## config.mk

```make
export PLATFORM = ihp-sg13g2
export DESIGN_NAME = numarator_mod
export DESIGN_NICKNAME = d
export VERILOG_FILES = /design/src/rtl/numarator_mod.sv
export SDC_FILE = /design/constraint.sdc
export NUM_CORES = 1
export LEC_CHECK = 0
export CAP_MARGIN = 30
export CORE_UTILIZATION = 35
export DETAILED_ROUTE_END_ITERATION = 8
export DONT_BUFFER_PORTS = 1
export PLACE_DENSITY = 0.57
export SLEW_MARGIN = 20
export SYNTH_ARGS = -nofsm -noshare
export SYNTH_HDL_FRONTEND = slang
export SYNTH_SLANG_ARGS = --single-unit
```

## constraint.sdc

```tcl
create_clock -name clk_i -period 2.15 [get_ports clk_i]
set_input_delay 0.1075 -clock clk_i [delete_from_list [all_inputs] [get_ports clk_i]]
set_output_delay 0.1075 -clock clk_i [all_outputs]
set_load 0.02 [all_outputs]
```

## src/rtl/numarator_mod.sv

```systemverilog
// Up/down modulo counter with parallel load, wrap/saturate mode and a registered terminal-count pulse.
// Define NUMARATOR_PRESCALER_EN to divide count-enable by PRESCALE before it reaches the counter.
module numarator_mod #(
    parameter int unsigned     WIDTH     = 32,
    parameter longint unsigned MODULUS   = 2500,
    parameter longint unsigned RESET_VAL = 0,
    parameter int unsigned     PRESCALE  = 1
) (
    input  logic             clk_i,
    input  logic             rst_i,
    input  logic             clr_i,
    input  logic             en_i,
    input  logic             count_down_i,
    input  logic             sat_mode_i,
    input  logic             load_i,
    input  logic [WIDTH-1:0] load_val_i,
    output logic [WIDTH-1:0] out_o,
    output logic             tc_o,
    output logic             at_limit_o
);

    localparam logic [WIDTH-1:0] MAX_VAL = WIDTH'(MODULUS - 64'd1);
    localparam logic [WIDTH-1:0] RST_VAL = WIDTH'(RESET_VAL);

    if (MODULUS < 2 || RESET_VAL >= MODULUS || PRESCALE < 1 ||
        MODULUS > (64'd1 << WIDTH)) begin : g_param_check
        $error("numarator_mod: illegal parameter set");
    end

    logic [WIDTH-1:0] out_q, out_d;
    logic             tc_q, tc_d;
    logic             hit_q, hit_d;
    logic             dir_q;
    logic             step_tick;
    logic             ctrl_unknown;

`ifndef SYNTHESIS
    assign ctrl_unknown = $isunknown({count_down_i, sat_mode_i});
`else
    assign ctrl_unknown = 1'b0;
`endif

`ifdef NUMARATOR_PRESCALER_EN
    localparam int unsigned     PW       = $clog2(PRESCALE) + 1;
    localparam logic [PW-1:0]   PRE_LAST = PW'(PRESCALE - 1);

    logic [PW-1:0] presc_q, presc_d;

    assign step_tick = en_i && (presc_q == PRE_LAST);

    always_comb begin
        presc_d = presc_q;
        if (!clr_i || load_i) begin
            presc_d = '0;
        end else if (en_i) begin
            presc_d = step_tick ? '0 : presc_q + PW'(1);
        end
    end

    always_ff @(posedge clk_i or negedge rst_i) begin
        if (!rst_i) begin
            presc_q <= '0;
        end else begin
            presc_q <= presc_d;
        end
    end
`else
    assign step_tick = en_i;
`endif

    always_comb begin
        out_d = out_q;
        tc_d  = 1'b0;
        hit_d = hit_q;
        // A direction change re-arms the saturation pulse.
        if (count_down_i != dir_q) begin
            hit_d = 1'b0;
        end
        if (!clr_i) begin
            out_d = RST_VAL;
            hit_d = 1'b0;
        end else if (load_i) begin
            out_d = (load_val_i > MAX_VAL) ? MAX_VAL : load_val_i;
            hit_d = 1'b0;
        end else if (step_tick && !ctrl_unknown) begin
            if (!count_down_i) begin
                if (out_q != MAX_VAL) begin
                    out_d = out_q + WIDTH'(1);
                    hit_d = 1'b0;
                end else if (!sat_mode_i) begin
                    out_d = '0;
                    tc_d  = 1'b1;
                    hit_d = 1'b0;
                end else begin
                    tc_d  = !hit_d;
                    hit_d = 1'b1;
                end
            end else begin
                if (out_q != '0) begin
                    out_d = out_q - WIDTH'(1);
                    hit_d = 1'b0;
                end else if (!sat_mode_i) begin
                    out_d = MAX_VAL;
                    tc_d  = 1'b1;
                    hit_d = 1'b0;
                end else begin
                    tc_d  = !hit_d;
                    hit_d = 1'b1;
                end
            end
        end
    end

    always_ff @(posedge clk_i or negedge rst_i) begin
        if (!rst_i) begin
            out_q <= RST_VAL;
            tc_q  <= 1'b0;
            hit_q <= 1'b0;
            dir_q <= 1'b0;
        end else begin
            out_q <= out_d;
            tc_q  <= tc_d;
            hit_q <= hit_d;
            dir_q <= count_down_i;
        end
    end

    assign out_o      = out_q;
    assign tc_o       = tc_q;
    assign at_limit_o = count_down_i ? (out_q == '0) : (out_q == MAX_VAL);

endmodule

```

# Word-level counts from Yosys, hierarchy flattened
# Index checks and enable logic that the tools add are counted.
[totals]
ff_bits = 35
in_bits = 39
output_inout_bits = 34
[classes]
addsub = 2
magnitude_cmp = 1
eq_ne = 6
muxes = 25
n_reduce_logical = 4
[ops]
columns = ["cell", "n"]
rows = [
  ["$mux 32", 9],
  ["$add 32x1->32 const B", 1],
  ["$eq 32x12->1 const B", 1],
  ["$gt 32x12->1 const B", 1],
  ["$logic_not 32->1", 1],
  ["$ne 32x12->1 const B", 1],
  ["$reduce_bool 32->1", 1],
  ["$sub 32x1->32 const B", 1],
  ["$mux 1", 16],
  ["$ne 5x3->1 const B", 2],
  ["$ne 3x1->1 const B", 1],
  ["$reduce_and 3->1", 1],
  ["$logic_not 1->1", 1],
  ["$ne 1x1->1", 1],
]

# Depth between registers and ports, before layout
# Gate-level depths: netlist of run 1.
[depth]
ltp_word = 9
ltp_mapped = 12
depth_no_buf = 7

# Least setup slack after synthesis of run 1
# Ideal clock, no wire load.
[synth_timing]
path_type = "reg2reg"
start = "register out_q[14] (netlist: out_o[14])"
end = "register out_q[24] (netlist: out_o[24])"
setup_ps = 129
arrival_ps = 1568
path_slack_ps = 453
path_stages_with_launch = 13
cell_sequence = "dfrbpq_1 -> buf_8 -> or4_1 -> buf_4 -> nor4_2 -> nand4_1 -> o21ai_1 -> buf_4 -> and2_1 -> buf_8 -> buf_8 -> o21ai_1 -> o21ai_1"
[synth_via]
elab_chain_cells = 6
elab_cells_between_ends = 13
classes_between = "2 x add/sub; 3 x eq/ne; 6 x mux; 2 x reduce/logical"
[synth_rtl]
columns = ["element", "line_no", "rtl"]
rows = [
  ["start, declared", "30", "logic [WIDTH-1:0] out_q, out_d;"],
  ["start signal, assigned", "121", "out_q <= out_d;"],
  ["$add 32x1->32 (tied with other cells)", "88", "out_d = out_q + WIDTH'(1);"],
  ["$mux 32 (on tied branches)", "87, 99", ""],
  ["$mux 32", "86", "if (!count_down_i) begin"],
  ["$mux 32", "85", "end else if (step_tick && !ctrl_unknown) begin"],
  ["$mux 32", "82", "end else if (load_i) begin"],
  ["$mux 32", "79", "if (!clr_i) begin"],
]
# Parallel ways exist; a longest one is shown, timed or not. The select of a mux whose other input is x is not followed.
# A chain may end at the register's enable or synchronous reset.

# Final worst setup path of run 1
[layout_timing]
start = "register out_q[12] (netlist: out_o[12])"
end = "register out_q[2] (netlist: out_o[2])"
[layout_via]
elab_chain_cells = 6
elab_cells_between_ends = 11
classes_between = "3 x eq/ne; 6 x mux; 2 x reduce/logical"
[layout_rtl]
columns = ["element", "line_no"]
rows = [
  ["$ne 32x12->1 or $reduce_bool 32->1 (tied branches)", "87, 99"],
  ["$mux 32 (on tied branches)", "87, 99"],
  ["$mux 32", "86"],
  ["$mux 32", "85"],
  ["$mux 32", "82"],
  ["$mux 32", "79"],
]
# Parallel ways exist; a longest one is shown, timed or not. The select of a mux whose other input is x is not followed.

==> flow_metrics.py, run 1 <==
metrics = {
    "run_status": {
        "status": "completed",
    },
    "critical_path": {
        "required_ps": 2260,
        "max_stage_delay_ps": 290,
        "cp_slowest_cell": "or4_1",
        "critPathLaunchType": "flop",
        "path_cells": "or4_1 > nor4_2 > nand4_1 > o21ai_1 > buf_1 > nor2_1 > nand3b_1 > nand3_1",
        "r2r-end": "out_o[2]",
        "cp.arrival_ps": 2110,
        "critPathMaxFanout": 8,
        "r2r_setup_slack_ps": 150,
        "setup.worst_path.class": "reg2reg",
        "end_kind": "flop",
        "r2r-start": "out_o[12]",
        "crit_start": "out_o[12]",
        "reg2reg_depth": 8,
    },
    "synth": {
        "synth_area_leaders": "dfrbpq_1 (29%), o21ai_1 (7.5%), a21oi_1 (5.5%)",
        "syn-cell-area_um2": 5910,
        "synth_cells": 462,
        "synth_top_area_share_pct": 29.0,
        "ys_seq_area_share_pct": 29.0,
        "yosys_most_used_dff": "dfrbpq_1",
        "synth_top_area_cell": "dfrbpq_1",
        "avgSynthCellArea_um2": 12.8,
        "yosysMostFrequentCell": "o21ai_1",
        "yosys_warnings": 1,
        "yosysUniqueCellTypes": 31,
        "synth_fp_nets": 501,
        "synth-seq-cells": 35,
        "synth_commonest_cells": "o21ai_1 (49), nand2_1 (39), a21oi_1 (36), nor2_1 (36)",
    },
    "placed_design": {
        "dp_cells": 453,
        "portBuffers": 0,
        "placed_cell_area_um2": 5680,
        "place.detailed.hpwl_um": 11200,
        "gp_congestion": 0.607,
    },
    "floorplanning": {
        "dieArea_um2": 27200,
        "core_um2": 16700,
        "chipWidth_um": 165,
        "n_tap_cell": 0,
        "std_cell_rows": 34,
        "start_util_pct": 35.5,
        "ios": 73,
        "die_y_um": 165,
    },
    "clock_network": {
        "root_buffer": "buf_4",
        "cts_buffers": 9,
        "clock_latency_ps": 230,
        "cts_tree": "done",
        "clk_pin_slew_ps": 40,
        "cts_buffer_depth": 2,
        "cts.sinks": 35,
        "htreeDepth": 3,
    },
    "drt": {
        "dr.pass1.iters": 4,
        "wl_per_cell_um": 31.3,
        "viasPerCell": 7.20,
        "dr.first_iter.drc_count": 234,
        "wirelength_um": 14900,
        "drc": 0,
        "vias": 3435,
        "ant_nets": 0,
    },
    "power": {
        "ir_drop_uv": 5270,
        "p_clk_share_pct": 22.1,
        "p_sw_mw": 0.348,
        "swShare_pct": 23.1,
        "p_int_mw": 1.15,
        "comb_power_share_pct": 15.8,
        "p_leak_nw": 678,
        "powerDensity_nw_per_um2": 252,
        "p_seq_share_pct": 62.0,
    },
    "sta": {
        "fin_skew_ps": 7.72,
        "drv_fanout": 0,
        "rsz0062_at_grt": "no",
        "hold_viol_final": 0,
        "setup_violations": 0,
        "worstMarginPinSlew_ps": 487,
        "finalCriticalPeriod_ps": 2000,
        "slew_viol_final": 0,
        "relSlewSlack_pct": 80.6,
        "setup_tns_ps": 0,
        "fmaxAchievable_mhz": 500,
        "fin_crit_sh_pct": 93.0,
    },
    "final_layout": {
        "nFillCells": 1134,
        "finalNonFillerCells": 477,
        "final_area_um2": 5970,
        "final_layout_size_suffix_gt1_share_pct": 4.19,
        "nNetsFinal": 513,
        "diodes": 0,
        "syn_to_final_growth_pct": 1.04,
    },
    "run": {
        "drv_cap": 0,
    },
    "worst_hold_path": {
        "worstHoldStart": "load_i",
        "min_path_type": "in2reg",
        "whs_endpoint": "out_o[11]",
        "hold_depth": 2,
    },
    "global_route": {
        "grt_first_pass_wirelength_um": 22700,
        "grt_usage_pct": 7.42,
        "grt_max_degree": 43,
        "antenna_found_initial": 0,
        "grt_pass1_vias": 3363,
        "overflow": 0,
    },
}
how the worst max path moves through the flow:
stage / depth (start not counted) / endpoint / slack [ps]
finish: 8 / out_o[2] / 150
global route: 8 / out_o[2] / 10
CTS: 8 / at_limit_o / 120
detailed placement: 8 / out_o[2] / 190
global placement: 8 / out_o[2] / 220
floorplan: 12 / out_o[24] / 450
power by group through the flow:
stage | clock network, mW | registers (mW) | logic, mW
3_3_place_gp | 0 | 0.943 | 0.213
6_report | 0.333 | 0.932 | 0.237
5_1_grt | 0.378 | 0.933 | 0.263
3_5_place_dp | 0 | 0.944 | 0.215
4_1_cts | 0.346 | 0.932 | 0.232
2_1_floorplan | 0 | 0.940 | 0.185
per-stage QoR:
stage          hold WS, ps  util, %  setup slack (ps)  power, mW
5_1_grt               13.9     35.8              9.90       1.57
6_report              25.4     35.8               150       1.50
4_1_cts               7.23     35.5               124       1.51
2_1_floorplan          140        -               453       1.12
3_3_place_gp           168     34.1               217       1.16
3_5_place_dp           160     34.1               194       1.16
critical path, delay by kind of cell (launching register included):
kind	cells	cell delay, ps
AO/OA/AOI/OAI	1	190
buffers and inverters	1	250
flip-flops	1	210
AND/OR/NAND/NOR	6	1210
metal layers:
metal	vias up	GRT usage [%]	routed length, um
Metal5	-	0	0
Metal4	0	0.0677	630
Metal3	130	12.5	7180
Metal2	1588	17.6	7120
Metal1	1717	-	-
layout by cell type, fill, tap and decap left out, types with 4 or more instances in the layout:
| master | Yosys | final |
|---|---|---|
| o21ai_1 | 49 | 49 |
| buf_1 | 28 | 47 |
| nand2_1 | 39 | 39 |
| nor2_1 | 36 | 36 |
| a21oi_1 | 36 | 35 |
| nand3_1 | 35 | 35 |
| dfrbpq_1 | 35 | 35 |
| nor3_1 | 19 | 19 |
| nor4_1 | 16 | 16 |
| inv_1 | 10 | 15 |
| nand2b_1 | 15 | 15 |
| and2_1 | 14 | 14 |
| nand4_1 | 14 | 14 |
| a221oi_1 | 13 | 13 |
| nor2b_1 | 11 | 11 |
| a22oi_1 | 10 | 10 |
| buf_4 | 6 | 9 |
| or2_1 | 8 | 8 |
| nand3b_1 | 8 | 8 |
| nor4_2 | 7 | 7 |
| and4_1 | 6 | 6 |
| dlygate4sd3_1 | 0 | 6 |
| or4_1 | 5 | 5 |
| and3_1 | 5 | 5 |
| or3_1 | 4 | 4 |
| a21o_1 | 4 | 4 |
state kept, by name, summed over array words and instances (netlist names):
name and flops:
tc_o 1, dir_q 1, hit_q 1, out_o 32
area by class of cell:
type                       count  area, um2  area share [%]
clock inverter                 5       27.2           0.456
sequential                    35       1710            28.7
timing repair buffer          55        457            7.66
multi-input combinational    363       3590            60.1
clock buffer                   9        131            2.19
inverter                      10       54.4           0.912
repair_timing:
item | in CTS | in global routing
hold endpoints to repair | 25 | 1
gates resized for setup | 0 | 1
setup buffers | 0 | 0
hold buffers | 5 | 1
endpoints found under the setup margin | 0 | 1
cells by family after synthesis:
logic type | Yosys count | share of synthesized area, %
AND/OR/NAND/NOR | 243 | 39.5
AO/OA/AOI/OAI | 112 | 18.9
buffers and inverters | 64 | 10.4
flip-flops | 35 | 29.0
XOR/XNOR | 5 | 1.23
multiplexers | 3 | 0.921
Note: power is estimated with default switching activity, not from simulation.
==> inputs of run 2 (changes only) <==
--- a/config.mk
+++ b/config.mk
@@ -6,10 +6,12 @@
 export NUM_CORES = 1
 export LEC_CHECK = 0
 export CAP_MARGIN = 30
-export CORE_UTILIZATION = 35
+export CORE_UTILIZATION = 50
+export CTS_BUF_LIST = sg13g2_buf_4 sg13g2_buf_8
+export CTS_CLUSTER_DIAMETER = 60
 export DETAILED_ROUTE_END_ITERATION = 8
 export DONT_BUFFER_PORTS = 1
-export PLACE_DENSITY = 0.57
+export PLACE_DENSITY = 0.74
 export SLEW_MARGIN = 20
 export SYNTH_ARGS = -nofsm -noshare
 export SYNTH_HDL_FRONTEND = slang
==> flow_metrics.py, run 2 (synthesis gave the netlist of run 1 again) <==
metrics = {
    "run_status": {
        "status": "completed",
    },
    "sta": {
        "relSlewSlack_pct": 80.2,
        "finalCriticalPeriod_ps": 1890,
        "rsz0062_at_grt": "no",
        "fin_ws_ps": 256,
        "setup_tns_ps": 0,
        "setup_violations": 0,
        "fmaxAchievable_mhz": 528,
        "drv_fanout": 0,
        "slew_viol_final": 0,
        "hold_viol_final": 0,
        "fin_skew_ps": 10.1,
        "fin_crit_sh_pct": 88.1,
        "worstMarginPinSlew_ps": 496,
    },
    "power": {
        "p_seq_share_pct": 61.5,
        "p_int_mw": 1.15,
        "swShare_pct": 23.8,
        "p_leak_nw": 361,
        "comb_power_share_pct": 15.8,
        "powerDensity_nw_per_um2": 253,
        "p_sw_mw": 0.360,
        "ir_drop_uv": 2370,
        "power_mw": 1.51,
        "p_clk_share_pct": 22.7,
    },
    "critical_path": {
        "crit_family": "simple AND/OR/NAND/NOR gates",
        "required_ps": 2260,
        "path_cells": "nand2_1 > or4_1 > nor4_2 > nand4_1 > nor3_1 > o21ai_1 > a21oi_1",
        "cp_slowest_cell": "or4_1",
        "cp.arrival_ps": 2000,
        "max_stage_delay_ps": 350,
        "critPathMaxFanout": 8,
        "end_kind": "flop",
        "critPathLaunchType": "flop",
        "cp.buffers_inverters": 0,
        "setup.worst_path.class": "reg2reg",
    },
    "floorplanning": {
        "core_um2": 11400,
        "std_cell_rows": 28,
        "start_util_pct": 51.7,
        "die_y_um": 144,
        "ios": 73,
        "chipWidth_um": 144,
        "n_tap_cell": 0,
        "dieArea_um2": 20700,
    },
    "placed_design": {
        "place.detailed.hpwl_um": 11000,
        "post-place-ws_ps": 194,
        "gp_congestion": 0.638,
        "portBuffers": 0,
        "dp_cells": 453,
    },
    "global_route": {
        "grt_pass1_vias": 3441,
        "grt_max_degree": 43,
        "grt_first_pass_wirelength_um": 22900,
        "antenna_found_initial": 0,
        "overflow": 0,
        "grt_usage_pct": 9.91,
    },
    "drt": {
        "drc": 0,
        "wl_metal3_um": 6740,
        "wl_per_cell_um": 30.8,
        "wirelength_um": 14800,
        "dr.first_iter.drc_count": 340,
        "viasPerCell": 7.46,
        "ant_nets": 0,
        "dr.pass1.iters": 5,
        "vias": 3590,
        "wl_metal4_um": 1020,
        "wl_metal2_um": 7010,
        "top_layer": "Metal5",
    },
    "final_layout": {
        "finalNonFillerCells": 481,
        "layout_common_cells": "buf_1 (51), o21ai_1 (49), nand2_1 (39)",
        "final_layout_size_suffix_gt1_share_pct": 3.95,
        "utilization_pct": 52.4,
        "diodes": 0,
        "largest_reg_flops": 32,
        "nFillCells": 677,
        "syn_to_final_growth_pct": 1.44,
        "layout_commonest_cell": "buf_1",
        "nNetsFinal": 517,
    },
    "clock_network": {
        "cts_tree": "done",
        "cts_buffer_depth": 2,
        "cts.sinks": 35,
        "root_buffer": "buf_4",
        "clk_pin_slew_ps": 40,
        "clock_latency_ps": 240,
        "postCtsResizedCells": 0,
        "htreeDepth": 3,
        "cts_buffers": 9,
    },
    "worst_hold_path": {
        "min_path_type": "in2reg",
    },
    "run": {
        "drv_cap": 0,
    },
}
==> run 2: changes by cell type in the layout (fill, tap and decap cells not counted) <==
cell and delta:
a21oi_2 -1, a21oi_1 +1, buf_1 +4
==> run 2: through the flow <==
step | hold WS (ps) | instance area (um2)
finish | 15.7 | 5990
floorplan | 140 | 5910
global route | 0.559 | 5990
detailed placement | 154 | 5680
global placement | 158 | 5680
CTS | 15.5 | 5920
==> run 2: layout make-up <==
type,count,area (um2),share of cell area [%]
inverters,10,54.4,0.908
clock buffers,9,131,2.18
flip-flops and latches,35,1710,28.6
repair buffers,59,486,8.11
clock inverters,5,27.2,0.454
multi-input cells,363,3580,59.7
==> run 2: path summary, 6_finish.rpt <==
check | startpoint | endpoint | depth (start not counted) | slack (ps)
hold / removal | load_i | out_o[11] | 2 | 20
hold reg to reg | hit_q | hit_q | 2 | 330
setup / recovery | out_o[9] | out_o[31] | 7 | 260
min in group asynchronous | rst_i | out_o[17] | 2 | 550
setup reg to reg | out_o[9] | out_o[31] | 7 | 260
max in group asynchronous | rst_i | out_o[1] | 3 | 1250
==> run 2: layer usage <==
layer	track usage, %	vias up
Metal1	-	1720
Metal2	24.9	1707
Metal3	15.6	161
Metal4	0.158	2
Metal5	0	-
==> run 2: power by group through the flow <==
stage	Clock [mW]	Combinational [mW]	Sequential, mW
after CTS	0.347	0.233	0.931
after global placement	0	0.210	0.941
after detailed placement	0	0.216	0.942
after floorplan	0	0.185	0.940
final	0.343	0.240	0.931
after global routing	0.382	0.265	0.933
==> run 2: what timing repair did <==
action,in CTS,in global routing
endpoints found under the hold margin,25,1
hold buffers,5,1
setup buffers,0,2
endpoints found under the setup margin,0,3
==> inputs of run 3 (changes only) <==
==> constraint.sdc (replaced) <==
create_clock -name clk_i -period 2 [get_ports clk_i]
set_input_delay 0.1 -clock clk_i [delete_from_list [all_inputs] [get_ports clk_i]]
set_output_delay 0.1 -clock clk_i [all_outputs]
set_load 0.02 [all_outputs]
==> flow_metrics.py, run 3 (synthesis gave the netlist of run 1 again) <==
metrics = {
    "critical_path": {
        "max_stage_delay_ps": 330,
        "crit_path_frequent_cell": "nand4_1",
        "critPathMaxFanout": 6,
        "crit_start": "out_o[3]",
        "crit_family": "simple AND/OR/NAND/NOR gates",
        "crit_end": "out_o[31]",
        "crit_cells": 8,
        "r2r-end": "out_o[31]",
        "end_kind": "flop",
        "required_ps": 2090,
        "cp.arrival_ps": 1960,
        "r2r_setup_slack_ps": 140,
        "reg2reg_depth": 8,
        "critPathLaunchType": "flop",
        "cp.buffers_inverters": 1,
        "setup.worst_path.class": "reg2reg",
        "path_cells": "buf_1 > nand4_1 > or4_1 > nor4_2 > nand4_1 > nor3_1 > o21ai_1 > a21oi_1",
        "r2r-start": "out_o[3]",
        "cp_slowest_cell": "or4_1",
    },
    "floorplanning": {
        "n_tap_cell": 0,
        "chipWidth_um": 144,
        "start_util_pct": 51.7,
        "std_cell_rows": 28,
        "die_y_um": 144,
        "ios": 73,
        "dieArea_um2": 20700,
        "core_um2": 11400,
    },
    "drt": {
        "viasPerCell": 7.39,
        "dr.pass1.iters": 4,
        "drc": 0,
        "vias": 3591,
        "ant_nets": 0,
        "dr.first_iter.drc_count": 331,
        "wirelength_um": 14500,
        "wl_per_cell_um": 29.9,
    },
    "global_route": {
        "antenna_found_initial": 0,
        "grt_max_degree": 43,
        "overflow": 0,
        "grt_pass1_vias": 3414,
        "grt_usage_pct": 9.65,
        "grt_first_pass_wirelength_um": 22500,
    },
    "placed_design": {
        "dp_cells": 459,
        "portBuffers": 0,
        "gp_congestion": 0.638,
        "place.detailed.hpwl_um": 10900,
    },
    "sta": {
        "rsz0062_at_grt": "no",
        "relSlewSlack_pct": 82.0,
        "hold_viol_final": 0,
        "worstMarginPinSlew_ps": 451,
        "drv_fanout": 0,
        "fin_crit_sh_pct": 93.2,
        "fin_skew_ps": 12.4,
        "fmaxAchievable_mhz": 536,
        "setup_violations": 0,
        "finalCriticalPeriod_ps": 1860,
        "slew_viol_final": 0,
        "setup_tns_ps": 0,
    },
    "run_status": {
        "status": "completed",
    },
    "final_layout": {
        "diodes": 0,
        "finalNonFillerCells": 486,
        "final_layout_size_suffix_gt1_share_pct": 4.12,
        "syn_to_final_growth_pct": 2.15,
        "layout_commonest_cell": "buf_1",
        "largest_reg_flops": 32,
        "layout_common_cells": "buf_1 (56), o21ai_1 (49), nand2_1 (39)",
        "nNetsFinal": 522,
    },
    "clock_network": {
        "root_buffer": "buf_4",
        "cts_tree": "done",
        "htreeDepth": 3,
        "clock_latency_ps": 240,
        "cts_buffers": 9,
        "cts.sinks": 35,
        "clk_pin_slew_ps": 50,
        "cts_buffer_depth": 2,
    },
    "power": {
        "powerDensity_nw_per_um2": 268,
        "p_leak_nw": 356,
        "ir_drop_uv": 3630,
    },
    "run": {
        "drv_cap": 0,
    },
    "worst_hold_path": {
        "min_path_type": "in2reg",
    },
}
[run 3: worst min-delay path by stage]
stage / startpoint / endpoint / slack (ps) / depth (start not counted)
5_1_grt: load_i / out_o[11] / 6 / 2
6_report: clr_i / out_o[7] / 20 / 3
3_3_place_gp: count_down_i / dir_q / 150 / 0
3_5_place_dp: count_down_i / dir_q / 150 / 0
2_1_floorplan: count_down_i / dir_q / 130 / 0
4_1_cts: clr_i / out_o[7] / 20 / 3
[run 3: layout make-up]
type                       instances  area, um2
clock buffer                       9        131
fill                             685       5390
inverter                          10       54.4
clock inverter                     5       27.2
timing repair buffer              64        523
multi-input combinational        363       3590
sequential                        35       1710
[run 3: what timing repair did]
item | in CTS | in global routing
hold buffers | 6 | 0
hold endpoints to repair | 31 | 0
gates resized for setup | 0 | 1
endpoints found under the setup margin | 0 | 1
setup buffers | 0 | 3
[run 3: tightest hold or removal path: cells and delay by family]
family | cells | cell delay (ps)
and+or+nand+nor | 1 | 30
AOI/OAI and AO/OA | 2 | 100
[run 3: where the power goes]
group | switching (mW) | total (mW) | internal [mW]
Clock | 0.187 | 0.360 | 0.173
Combinational | 0.168 | 0.261 | 0.0933
Sequential | 0.0234 | 0.999 | 0.975
[run 3: routing by layer]
layer   GRT usage, %  share of wire [%]  vias to the layer above  wire, um
Metal3          15.4                 46                      150      6650
Metal4         0.294                6.5                        0       952
Metal1             -                  -                     1739         -
Metal5             0                  0                        -         0
Metal2          23.8                 48                     1702      6940
[run 3: stage by stage]
step	total power, mW	instance area [um2]	hold slack, ps	setup slack [ps]	util (%)
global route	1.69	6040	5.98	8.66	52.8
floorplan	1.21	5910	132	303	-
global placement	1.24	5720	152	273	50.1
CTS	1.62	5980	15.6	71.7	52.3
finish	1.62	6040	24.1	136	52.8
detailed placement	1.25	5720	153	196	50.1
